File: src/rtl/pipe_hazard_ctrl.sv
// Hazard detection, operand-forwarding selection and memory-wait freeze control
// for an in-order pipeline with STAGES producer entries behind ID (0 = EXE).
module pipe_hazard_ctrl #(
    parameter int REG_W    = 4,
    parameter int STAGES   = 3,
    parameter int CNT_W    = 16,
    parameter int MAX_WAIT = 15,
    localparam int SEL_W   = $clog2(STAGES)
) (
    input  logic                      clk,
    input  logic                      rst,
    input  logic                      forwarding_en,
    input  logic                      id_valid,
    input  logic [REG_W-1:0]          id_rn,
    input  logic [REG_W-1:0]          id_rm,
    input  logic                      id_two_src,
    input  logic [STAGES-1:0]         stg_wb_en,
    input  logic [STAGES-1:0]         stg_mem_read,
    input  logic [STAGES*REG_W-1:0]   stg_dest,
    input  logic                      branch_taken,
    input  logic                      mem_req,
    input  logic                      mem_ready,
    input  logic                      cnt_clr,
    output logic                      hazard_detected,
    output logic                      flush,
    output logic                      freeze,
    output logic [SEL_W-1:0]          fwd_sel_rn,
    output logic [SEL_W-1:0]          fwd_sel_rm,
    output logic                      mem_timeout,
    output logic [CNT_W-1:0]          stall_cnt,
    output logic [CNT_W-1:0]          fwd_cnt
);

    localparam int WAIT_W = $clog2(MAX_WAIT + 1);

    logic [STAGES-1:0] match_rn;
    logic [STAGES-1:0] match_rm;
    logic [SEL_W-1:0]  fwd_sel_rn_next;
    logic [SEL_W-1:0]  fwd_sel_rm_next;
    logic              fwd_load_nz;

    logic [SEL_W-1:0]  fwd_sel_rn_reg;
    logic [SEL_W-1:0]  fwd_sel_rm_reg;
    logic [WAIT_W-1:0] wait_cnt_reg;
    logic              mem_timeout_reg;
    logic [CNT_W-1:0]  stall_cnt_reg;
    logic [CNT_W-1:0]  fwd_cnt_reg;

    genvar gi;
    generate
        for (gi = 0; gi < STAGES; gi++) begin : g_match
            assign match_rn[gi] = id_valid & stg_wb_en[gi]
                                & (stg_dest[gi*REG_W +: REG_W] == id_rn);
            assign match_rm[gi] = id_valid & id_two_src & stg_wb_en[gi]
                                & (stg_dest[gi*REG_W +: REG_W] == id_rm);
        end
    endgenerate

    assign flush  = branch_taken;
    assign freeze = mem_req & ~mem_ready;

    // With forwarding only a load still in EXE cannot be bypassed in time.
    always_comb begin
        hazard_detected = 1'b0;
        if (!branch_taken) begin
            if (forwarding_en)
                hazard_detected = (match_rn[0] | match_rm[0]) & stg_mem_read[0];
            else
                hazard_detected = |{match_rn, match_rm};
        end
    end

    // Scan oldest-to-youngest so the youngest producer wins; WB is left to the RF.
    always_comb begin
        fwd_sel_rn_next = '0;
        fwd_sel_rm_next = '0;
        if (forwarding_en && !hazard_detected && !branch_taken && id_valid) begin
            for (int k = STAGES - 2; k >= 0; k--) begin
                if (match_rn[k]) fwd_sel_rn_next = SEL_W'(k + 1);
                if (match_rm[k]) fwd_sel_rm_next = SEL_W'(k + 1);
            end
        end
    end

    assign fwd_load_nz = (fwd_sel_rn_next != '0) || (fwd_sel_rm_next != '0);

    always_ff @(posedge clk or negedge rst) begin
        if (!rst) begin
            fwd_sel_rn_reg  <= '0;
            fwd_sel_rm_reg  <= '0;
            wait_cnt_reg    <= '0;
            mem_timeout_reg <= 1'b0;
            stall_cnt_reg   <= '0;
            fwd_cnt_reg     <= '0;
        end else begin
            if (!freeze) begin
                fwd_sel_rn_reg <= fwd_sel_rn_next;
                fwd_sel_rm_reg <= fwd_sel_rm_next;
            end

            if (!freeze)
                wait_cnt_reg <= '0;
            else if (wait_cnt_reg != WAIT_W'(MAX_WAIT))
                wait_cnt_reg <= wait_cnt_reg + WAIT_W'(1);

            if (freeze && (wait_cnt_reg == WAIT_W'(MAX_WAIT - 1)))
                mem_timeout_reg <= 1'b1;

            if (cnt_clr)
                stall_cnt_reg <= '0;
            else if (hazard_detected && !freeze && (stall_cnt_reg != '1))
                stall_cnt_reg <= stall_cnt_reg + CNT_W'(1);

            if (cnt_clr)
                fwd_cnt_reg <= '0;
            else if (fwd_load_nz && !freeze && (fwd_cnt_reg != '1))
                fwd_cnt_reg <= fwd_cnt_reg + CNT_W'(1);
        end
    end

    assign fwd_sel_rn  = fwd_sel_rn_reg;
    assign fwd_sel_rm  = fwd_sel_rm_reg;
    assign mem_timeout = mem_timeout_reg;
    assign stall_cnt   = stall_cnt_reg;
    assign fwd_cnt     = fwd_cnt_reg;

endmodule

File: config.mk
export PLATFORM = ihp-sg13g2
export DESIGN_NAME = pipe_hazard_ctrl
export DESIGN_NICKNAME = d
export VERILOG_FILES = /design/src/rtl/pipe_hazard_ctrl.sv
export SDC_FILE = /design/constraint.sdc
export NUM_CORES = 1
export LEC_CHECK = 0
export ABC_AREA = 1
export BUFFER_PORTS_ARGS = -buffer_cell sg13g2_buf_4
export CORE_ASPECT_RATIO = 0.5
export CORE_MARGIN = 24
export CORE_UTILIZATION = 40
export CTS_BUF_LIST = sg13g2_buf_4 sg13g2_buf_8
export DETAILED_ROUTE_END_ITERATION = 10
export HOLD_SLACK_MARGIN = 0.05
export PLACE_DENSITY_LB_ADDON = 0.1
export SYNTH_ARGS = -nofsm -noshare
export SYNTH_HDL_FRONTEND = slang
export SYNTH_SLANG_ARGS = --single-unit
File: constraint.sdc
create_clock -name clk -period 4.55 [get_ports clk]
set_clock_uncertainty 0.05 [all_clocks]
set_input_delay 0.455 -clock clk [delete_from_list [all_inputs] [get_ports clk]]
set_output_delay 0.455 -clock clk [all_outputs]
set_load 0.01 [all_outputs]
After elaboration in Yosys (flattened, before gate mapping)
Index checks and enable logic that the tools add are counted.

word-level totals
  register bits after elaboration = 41
  output and inout port bits = 40

cells by class
  $add $sub $neg = 3
  equality and inequality tests = 11
  mux-type cells = 14
  bitwise logic cells = 17
  reduce and logical (&&, ||, !) cells = 17

operator list
  cell                   number
  $mux 16                4
  $add 16x1->16 const B  2
  $ne 16x16->1 const B   2
  $eq 4x4->1             6
  $and 1x1->1            15
  $mux 2                 6
  $logic_and 1x1->1      8
  $mux 4                 2
  $reduce_bool 2->1      4
  $reduce_or 6->1        1
  $add 4x1->4 const B    1
  $eq 4x4->1 const B     1
  $ne 4x4->1 const B     1
  $logic_not 1->1        3
  $mux 1                 2
  $ne 2x1->1 const B     1
  $logic_or 1x1->1       1
  $not 1->1              1
  $or 1x1->1             1

Longest topological paths before layout
Gate-level depths: netlist (run 1).

  depth after elaboration = 18
  depth in mapped cells = 15

Worst setup path before layout (run 1)
Ideal clock, no wire load.

  path type = input-to-reg
  from = in id_rm[2]
  to = reg fwd_cnt_reg[11], in the netlist fwd_cnt[11]
  setup time = 0.119 ns
  arrival = 1.538 ns
  required time = 4.381 ns
  setup slack = 2.843 ns
  cell stages on the path = 13
  path buffers = 1
  cells stage by stage = xnor2_1 > nor2b_1 > nand2_1 > nand2_1 > nor2_1 > nand2_1 > nand3_1 > nand2_1 > a21oi_1 > nand2_2 > buf_8 > nand3_1 > nand2_1

between the ends
  word-level cells in the longest chain between the ends = 16
  elaborated cells on any way between the ends = 25

ends and longest elaborated chain
  element                                 line  RTL
  start: declaration                      15    input logic [REG_W-1:0] id_rm,
  $eq 4x4->1                              55    & (stg_dest[gi*REG_W +: REG_W] == id_rm);
  $and 1x1->1                             55
  $or 1x1->1                              67    hazard_detected = (match_rn[0] | match_rm[0]) & stg_mem_read[0];
  $and 1x1->1                             67
  $mux 1                                  66    if (forwarding_en)
  $mux 1                                  65    if (!branch_taken) begin
  $logic_not 1->1                         77    if (forwarding_en && !hazard_detected && !branch_taken && id_valid) begin
  $logic_and 1x1->1 (3 in series)         77
  $mux 2                                  77
  $reduce_bool 2->1                       85    assign fwd_load_nz = (fwd_sel_rn_next != '0) || (fwd_sel_rm_next != '0);
  $logic_or 1x1->1 (*)                    85
  $logic_and 1x1->1 (*) (2 in series)     116   else if (fwd_load_nz && !freeze && (fwd_cnt_reg != '1))
  $reduce_bool 2->1 (no source line) (*)  --
  end signal: assignment                  117   fwd_cnt_reg <= fwd_cnt_reg + CNT_W'(1);
  end: declaration                        47    logic [CNT_W-1:0] fwd_cnt_reg;

Every way passes the cells marked *; elsewhere a longest branch is shown, timed or not.
A chain may end at the register's enable or synchronous reset.

Final worst setup path (run 1)
  from = reg fwd_cnt_reg[0], in the netlist fwd_cnt[0]
  to = reg fwd_cnt_reg[1], in the netlist fwd_cnt[1]

between the ends
  word-level cells in the longest chain between the ends = 3
  elaborated cells on any way between the ends = 6

ends and longest elaborated chain
  element                                               line
  $add 16x1->16 / $ne 16x16->1 (equally long branches)  117, 116
  $mux 16 / $logic_and 1x1->1 (equally long branches)   116
  $mux 16 / $reduce_bool 2->1 (equally long branches)   --

Several ways; a longest one is shown, not always the timed one. The select of a mux whose other input is x is not followed.

==> flow_metrics.py, run 1 <==
metrics = {
    "worst_setup_path": {
        "cp_cell_sequence": "nand2_2 -> nor3_2 -> nand4_1 -> nor3_2 -> nand4_1 -> nor3_2 -> nand3_1 -> nand2_2 -> buf_1 -> buf_1 -> inv_2 -> nand2_1 -> nand2_1",
        "critical_path_class": "reg -> reg",
        "regToRegEndpoint": "fwd_cnt[1]$_DFFE_PN0P_",
        "critPathLaunchType": "register",
        "reg2regPathDepth": 13,
        "worstPathRequired_ps": 4550,
        "max_stage_delay_ps": 260,
        "slowest_stage": "nand4_1",
        "rr_startpoint": "fwd_cnt[0]$_DFFE_PN0P_",
        "cp_max_fo": 8,
        "worstSetupEndpointType": "register",
        "critical_path.most_common_cell": "nor3_2",
        "arrival_ps": 2260,
        "critPathLaunch": "fwd_cnt[0]$_DFFE_PN0P_",
        "r2r_slack_ps": 2290,
    },
    "timing": {
        "finalCritPeriodShare": 0.496,
        "setup_tns_ps": 0,
        "period_needed_ps": 2260,
        "max_freq_mhz": 443,
        "hold_viol": 0,
        "fin_hold_ws_ps": 241,
        "drv_slew": 0,
        "drv_fanout": 0,
        "worstMarginPinSlew_ps": 290,
        "max_slew_margin": 0.885,
        "setup_viol": 0,
        "rsz0062_at_grt": "false",
    },
    "final_layout": {
        "fin_area_sq_mm": 0.00610,
        "layout_commonest_cell": "nand2_1",
        "layout.nets": 488,
        "drive_gt1_frac": 0.205,
        "final_cell_mix": "84 x nand2_1, 72 x buf_4, 50 x inv_1",
        "n_antenna_cell": 0,
        "syn_to_final_growth_pct": 27.4,
    },
    "routing": {
        "vias": 2558,
        "ant_nets": 0,
        "drt-metal2-wl_um": 5040,
        "wl_per_cell_um": 22.7,
        "wl_metal4_um": 149,
        "wl_metal3_um": 5210,
        "via_per_inst": 5.59,
        "dr.first_iter.drc_count": 159,
        "wl_um": 10400,
        "route.detailed.drc": 0,
        "drt-pass1-iter-count": 4,
    },
    "power_and_ir_drop": {
        "ir_drop_mv": 1.57,
        "p_switching_uw": 130,
        "pwr-share-seq": 0.615,
        "p_per_area_mw_per_mm2": 131,
        "leakagePower_nw": 349,
        "power.internal_uw": 666,
        "sw_frac_of_total": 0.163,
        "combinationalPowerShare": 0.070,
        "p_clk_frac": 0.314,
        "power_uw": 796,
    },
    "clocking": {
        "cts_tree": "done",
        "post-cts-setup-buffer-count": 0,
        "ctsResizeCount": 0,
        "clk_latency_ps": 170,
        "path_clk_slew_ps": 30,
        "clockBufferDepth": 2,
        "numCtsBuffers": 9,
        "holdBufCountCts": 0,
        "root_buffer": "buf_8",
        "htree_levels": 3,
        "cts_num_sinks": 41,
    },
    "worst_hold_path": {
        "hold_path_startpoint": "fwd_sel_rm[1]$_DFFE_PN0N_",
        "whs_path_depth": 2,
        "hold_class": "reg -> reg",
        "min_to": "fwd_sel_rm[1]$_DFFE_PN0N_",
    },
    "global_routing": {
        "gr-total-overflow": 0,
        "grt_max_degree": 9,
        "grt_pass1_vias": 2630,
        "grt_pass1_wl_um": 16500,
        "antenna_found_initial": 0,
        "grt_usage": 0.0558,
    },
    "run_status": {
        "outcome": "finished, final reports clean",
    },
    "placed_design": {
        "dpl_cell_area_sq_mm": 0.00585,
        "portBuffers": 72,
        "dp_hpwl_um": 8560,
        "routabilityCongestion": 0.570,
    },
    "die": {
        "rows": 19,
        "nWellTaps": 0,
        "die_area_sq_mm": 0.0254,
        "dieHeight_um": 125,
        "core_sq_mm": 0.0111,
        "start_util": 0.431,
        "io-pin-count": 75,
        "die-width_um": 203,
    },
    "synth": {
        "syn_area_per_cell_sq_um": 13.2,
        "synth-seq-cells": 41,
        "synthDistinctLibCells": 22,
        "netlist_top_cells_area": "dfrbpq_1 42%, nand2_1 13%, nand3_1 7.6%",
        "synth_top_area_frac": 0.420,
        "yosys_warnings": 1,
        "syn_area_sq_mm": 0.00478,
        "syn_inst": 363,
        "synthesis.nets": 398,
        "ys_seq_area_frac": 0.420,
        "yosysTopAreaCell": "dfrbpq_1",
    },
    "job": {
        "cap_viol_max_count": 0,
    },
}
## cell families (layout without fill, tap and decap cells)
family,count (synthesis),in the layout,synth area share
AO/OA/AOI/OAI,18,18,0.0341
flip-flops,41,41,0.420
AND/OR/NAND/NOR,223,223,0.394
buffers and inverters,56,151,0.0758
XOR/XNOR,25,25,0.0758
## stage by stage
stage	util	instances	worst slack, ps
after detailed placement	0.527	442	2190
after CTS	0.549	458	2280
after global placement	0.527	442	2240
after global routing	0.549	458	2000
final	0.549	458	2290
after floorplan	-	363	2840
## per-layer routing
| layer | vias up | track usage | share of wire |
|---|---|---|---|
| Metal5 | - | 0 | 0 |
| Metal4 | 0 | 0 | 0.014 |
| Metal3 | 54 | 0.0963 | 0.50 |
| Metal1 | 1383 | - | - |
| Metal2 | 1121 | 0.131 | 0.48 |
## area by class of cell
type / instances / area [sq um]
fill: 633 / 5000
multi-input combinational: 266 / 2410
sequential: 41 / 2010
timing repair buffer: 91 / 1180
inverter: 44 / 241
clock buffer: 9 / 212
clock inverter: 7 / 38.1
## power groups by stage
stage	clock [mW]	sequential, mW	combinational, mW
final	0.250	0.490	0.0559
after global routing	0.271	0.490	0.0615
after CTS	0.256	0.490	0.0562
after detailed placement	0	0.495	0.0561
after global placement	0	0.495	0.0548
after floorplan	0	0.495	0.0234
## worst max-delay path by stage
stage,end
detailed placement,fwd_cnt[1]$_DFFE_PN0P_
finish,fwd_cnt[1]$_DFFE_PN0P_
floorplan,fwd_cnt[11]$_DFFE_PN0P_
global route,stall_cnt[12]$_DFFE_PN0P_
global placement,fwd_cnt[2]$_DFFE_PN0P_
CTS,fwd_cnt[1]$_DFFE_PN0P_
## worst max-delay path, delay by kind of cell (launching register included)
family | cells | cell delay (ps)
buf+inv | 3 | 460
flops | 1 | 230
simple gates | 10 | 1400
## cells in the mapped netlist (all sizes together)
cell type  number
nand2          90
inv            44
dfrbpq         41
nand3          40
nor2           37
nor3           26
nand4          15
xor2           13
buf            12
xnor2          12
a21oi          10
nor2b           8
o21ai           8
and2            2
nand2b          2
or2             2
nor4            1
Note: power is estimated with default switching activity, not from simulation.
==> inputs of run 2 (changes only) <==
==> constraint.sdc (replaced) <==
create_clock -name clk -period 2.1 [get_ports clk]
set_clock_uncertainty 0.05 [all_clocks]
set_input_delay 0.21 -clock clk [delete_from_list [all_inputs] [get_ports clk]]
set_output_delay 0.21 -clock clk [all_outputs]
set_load 0.01 [all_outputs]
==> flow_metrics.py, run 2 (synthesis results as in run 1) <==
metrics = {
    "final_layout": {
        "fin_area_sq_mm": 0.00617,
        "layout.nets": 498,
        "fillers": 627,
        "seq_area_sq_mm": 0.00201,
        "final_cell_mix": "84 x nand2_1, 72 x buf_4, 50 x inv_1",
        "layout_commonest_cell": "nand2_1",
        "stdcell_count": 468,
        "multiInputGateArea_sq_mm": 0.00241,
        "syn_to_final_growth_pct": 29.0,
        "drive_gt1_frac": 0.207,
        "final_core_util": 0.556,
        "n_antenna_cell": 0,
    },
    "worst_setup_path": {
        "rr_startpoint": "fwd_cnt[0]$_DFFE_PN0P_",
        "regToRegEndpoint": "fwd_cnt[8]$_DFFE_PN0P_",
        "worstPathRequired_ps": 2110,
        "critPathLaunchType": "register",
        "critical_path_class": "reg -> reg",
        "arrival_ps": 1900,
        "r2r_slack_ps": 210,
        "cp_max_fo": 8,
        "worstSetupEndpointType": "register",
        "reg2regPathDepth": 12,
    },
    "worst_hold_path": {
        "hold_class": "in -> async",
    },
    "die": {
        "die_area_sq_mm": 0.0254,
        "die-width_um": 203,
        "io-pin-count": 75,
        "start_util": 0.431,
        "dieHeight_um": 125,
        "core_sq_mm": 0.0111,
        "nWellTaps": 0,
        "rows": 19,
    },
    "placed_design": {
        "dpl_cell_area_sq_mm": 0.00591,
        "dp.cells": 451,
        "dp_hpwl_um": 8650,
        "portBuffers": 72,
        "routabilityCongestion": 0.565,
    },
    "clocking": {
        "path_clk_slew_ps": 30,
        "holdBufCountCts": 0,
        "clockBufferDepth": 2,
        "cts_tree": "done",
        "numCtsBuffers": 9,
        "cts_num_sinks": 41,
        "clk_latency_ps": 170,
        "htree_levels": 3,
        "root_buffer": "buf_8",
    },
    "timing": {
        "worstMarginPinSlew_ps": 231,
        "finalCritPeriodShare": 0.902,
        "max_slew_margin": 0.908,
        "max_freq_mhz": 528,
        "period_needed_ps": 1890,
        "drv_fanout": 0,
        "setup_viol": 0,
        "hold_viol": 0,
        "drv_slew": 0,
    },
    "power_and_ir_drop": {
        "power_mw": 1.73,
        "ir_drop_mv": 4.13,
        "leakagePower_nw": 345,
        "p_per_area_mw_per_mm2": 280,
    },
    "routing": {
        "via_per_inst": 5.58,
        "wl_metal4_um": 295,
        "wl_metal3_um": 5260,
        "vias": 2610,
        "wl_per_cell_um": 22.5,
        "route.detailed.drc": 0,
        "dr.first_iter.drc_count": 167,
        "ant_nets": 0,
        "wl_um": 10500,
        "drt-metal2-wl_um": 4990,
        "drt-pass1-iter-count": 4,
    },
    "global_routing": {
        "gr-total-overflow": 0,
        "grt_usage": 0.0567,
        "grt_max_degree": 9,
        "grt_pass1_wl_um": 16700,
        "grt_pass1_vias": 2618,
        "antenna_found_initial": 0,
    },
    "job": {
        "cap_viol_max_count": 0,
    },
    "run_status": {
        "outcome": "finished, final reports clean",
    },
}
==> run 2: through the flow <==
stage                     hold WS (ps)  setup WS (ps)  setup TNS [ps]
after detailed placement           248            156               0
after CTS                          162            146               0
after floorplan                    230            427               0
final                              174            206               0
after global placement             236            219               0
after global routing               157          -17.6           -28.0
==> run 2: area by class of cell <==
type,count,share of cell area
Sequential cell,41,0.325
Inverter,44,0.0391
Clock buffer,9,0.0344
Timing Repair Buffer,101,0.204
Clock inverter,7,0.00617
Multi-Input combinational cell,266,0.391
==> run 2: critical path, cell delays in order, from the launching register on <==
cell      delay, ps
dfrbpq_1        220
nand2_2          90
nor3_2          130
nand4_1         140
buf_2           120
nor3_2          120
nand4_1         160
nor3_2          150
nand3_1         190
nand2_2         130
buf_2           150
nand3_1          90
nand2_1          50
==> run 2: timing repair <==
action | in CTS | in global routing
endpoints found under the setup margin | 0 | 8
setup buffers | 0 | 1
gates resized for setup | 0 | 1
==> run 2: how the worst max path moves through the flow <==
stage                                   from                   endpoint  slack, ps  depth (start not counted)
global placement      fwd_cnt[0]$_DFFE_PN0P_    fwd_cnt[13]$_DFFE_PN0P_        220                         11
floorplan           stall_cnt[0]$_DFFE_PN0P_  stall_cnt[12]$_DFFE_PN0P_        430                         11
CTS                   fwd_cnt[0]$_DFFE_PN0P_    fwd_cnt[13]$_DFFE_PN0P_        150                         11
finish                fwd_cnt[0]$_DFFE_PN0P_     fwd_cnt[8]$_DFFE_PN0P_        210                         12
global route          fwd_cnt[0]$_DFFE_PN0P_     fwd_cnt[8]$_DFFE_PN0P_        -20                         12
detailed placement    fwd_cnt[0]$_DFFE_PN0P_     fwd_cnt[8]$_DFFE_PN0P_        160                         11
==> run 2: power by group <==
part	switching, mW	internal (mW)
clock network	0.220	0.325
logic	0.0616	0.0600
registers	0.00177	1.06
total	0.283	1.44
==> run 2: metal layers <==
layer / vias to the layer above / share of wire / GRT usage
Metal3: 67 / 0.50 / 0.101
Metal1: 1401 / - / -
Metal5: - / 0 / 0
Metal4: 0 / 0.028 / 0.00123
Metal2: 1142 / 0.47 / 0.128
==> inputs of run 3 (changes only) <==
--- a/config.mk
+++ b/config.mk
@@ -7,9 +7,11 @@
 export LEC_CHECK = 0
 export ABC_AREA = 1
 export BUFFER_PORTS_ARGS = -buffer_cell sg13g2_buf_4
+export CELL_PAD_IN_SITES_DETAIL_PLACEMENT = 0
+export CELL_PAD_IN_SITES_GLOBAL_PLACEMENT = 2
 export CORE_ASPECT_RATIO = 0.5
 export CORE_MARGIN = 24
-export CORE_UTILIZATION = 40
+export CORE_UTILIZATION = 33
 export CTS_BUF_LIST = sg13g2_buf_4 sg13g2_buf_8
 export DETAILED_ROUTE_END_ITERATION = 10
 export HOLD_SLACK_MARGIN = 0.05
==> flow_metrics.py, run 3 (synthesis results as in run 1) <==
metrics = {
    "clocking": {
        "path_clk_slew_ps": 30,
        "holdBufCountCts": 0,
        "cts_num_sinks": 41,
        "cts_tree": "done",
        "clk_latency_ps": 170,
        "post-cts-setup-buffer-count": 0,
        "clockBufferDepth": 2,
        "ctsResizeCount": 0,
        "numCtsBuffers": 9,
        "root_buffer": "buf_8",
        "htree_levels": 3,
    },
    "worst_setup_path": {
        "critical_path.most_common_cell": "nor3_2",
        "crit_buf_inv": 1,
        "critical_path_class": "reg -> reg",
        "max_stage_delay_ps": 250,
        "worstPathRequired_ps": 2100,
        "arrival_ps": 1810,
        "cp_max_fo": 8,
        "worstSetupEndpointType": "register",
        "cp_cell_sequence": "nand2_2 -> nor3_2 -> nand4_1 -> nor3_2 -> nand4_1 -> nor3_2 -> nand3_1 -> nand2_2 -> buf_2 -> nand3_1 -> nand2_1",
        "critPathLaunchType": "register",
        "critical-path-top-delay-family": "simple AND/OR/NAND/NOR gates",
        "slowest_stage": "dfrbpq_1",
    },
    "timing": {
        "drv_fanout": 0,
        "drv_slew": 0,
        "worstMarginPinSlew_ps": 252,
        "max_slew_margin": 0.900,
        "rsz0062_at_grt": "false",
        "hold_viol": 0,
        "setup_viol": 0,
        "period_needed_ps": 1810,
        "finalCritPeriodShare": 0.861,
        "max_freq_mhz": 553,
        "setup_tns_ps": 0,
    },
    "final_layout": {
        "layout.nets": 500,
        "syn_to_final_growth_pct": 29.7,
        "layout_commonest_cell": "nand2_1",
        "fillers": 854,
        "final_core_util": 0.460,
        "drive_gt1_frac": 0.206,
        "final_cell_mix": "84 x nand2_1, 72 x buf_4, 50 x inv_1",
        "n_antenna_cell": 0,
    },
    "routing": {
        "drt-metal2-wl_um": 5810,
        "wl_metal4_um": 43,
        "wl_per_cell_um": 23.7,
        "wl_um": 11200,
        "vias": 2560,
        "via_per_inst": 5.45,
        "wl_metal3_um": 5290,
        "dr.first_iter.drc_count": 103,
        "route.detailed.drc": 0,
        "drt-pass1-iter-count": 4,
        "ant_nets": 0,
    },
    "global_routing": {
        "grt_max_degree": 9,
        "grt_pass1_vias": 2770,
        "grt_usage": 0.0532,
        "gr-total-overflow": 0,
        "grt_pass1_wl_um": 17800,
        "antenna_found_initial": 0,
    },
    "power_and_ir_drop": {
        "pwr-share-seq": 0.614,
        "sw_frac_of_total": 0.164,
        "power_mw": 1.73,
        "ir_drop_mv": 8.35,
        "p_per_area_mw_per_mm2": 279,
        "power.internal_mw": 1.44,
        "combinationalPowerShare": 0.072,
        "p_switching_uw": 283,
        "leakagePower_nw": 485,
        "p_clk_frac": 0.314,
    },
    "die": {
        "nWellTaps": 0,
        "die-width_um": 218,
        "io-pin-count": 75,
        "rows": 21,
        "die_area_sq_mm": 0.0291,
        "dieHeight_um": 133,
        "core_sq_mm": 0.0135,
        "start_util": 0.355,
    },
    "worst_hold_path": {
        "hold_class": "in -> async",
    },
    "placed_design": {
        "dp_hpwl_um": 9110,
        "routabilityCongestion": 0.555,
        "portBuffers": 72,
    },
    "run_status": {
        "outcome": "finished, final reports clean",
    },
    "job": {
        "cap_viol_max_count": 0,
    },
}
run 3: cell count changes in the layout (fill, tap and decap cells not counted), sizes merged:
| cell | change |
|---|---|
| buf | +2 |
run 3: final cells by class:
class                   instances  area, sq um  share of cell area
clock buffers                   9          212              0.0342
clock inverters                 7         38.1             0.00614
flip-flops and latches         41         2010               0.324
repair buffers                103         1290               0.208
multi-input cells             266         2410               0.389
inverters                      44          241              0.0389
run 3: power by group through the flow:
stage	clock network [mW]	registers [mW]	logic, mW
final	0.542	1.06	0.124
after global routing	0.591	1.06	0.137
after CTS	0.558	1.06	0.126
after floorplan	0	1.07	0.0508
after detailed placement	0	1.07	0.126
after global placement	0	1.07	0.124
run 3: worst paths after layout:
path	endpoint	start	slack, ps	cells past startpoint
setup / recovery	fwd_cnt[2]$_DFFE_PN0P_	fwd_cnt[0]$_DFFE_PN0P_	290	11
min in group clk	fwd_cnt[10]$_DFFE_PN0P_	cnt_clr	230	4
setup reg to reg	fwd_cnt[2]$_DFFE_PN0P_	fwd_cnt[0]$_DFFE_PN0P_	290	11
hold / removal	stall_cnt[15]$_DFFE_PN0P_	rst	210	1
max in group asynchronous	stall_cnt[0]$_DFFE_PN0P_	rst	1300	3
hold reg to reg	fwd_sel_rm[1]$_DFFE_PN0N_	fwd_sel_rm[1]$_DFFE_PN0N_	250	2
run 3: stage by stage:
step	hold WS, ps	area [sq um]	setup WS, ps	std cells
2_1_floorplan	230	4780	427	363
3_3_place_gp	237	5950	265	454
3_5_place_dp	241	5950	215	454
5_1_grt	202	6200	73.0	470
6_report	209	6200	292	470
4_1_cts	207	6200	252	470
run 3: worst reg2reg max path, delay by kind of cell (launching register included):
family	cells	stage delay (ps)
simple gates	10	1270
flops	1	250
buf+inv	1	140
run 3: routing by layer:
| layer | vias to the layer above | share of wire | GRT usage |
|---|---|---|---|
| Metal5 | - | 0 | 0 |
| Metal2 | 1133 | 0.52 | 0.126 |
| Metal1 | 1410 | - | - |
| Metal3 | 17 | 0.47 | 0.0907 |
| Metal4 | 0 | 0.0039 | 0 |
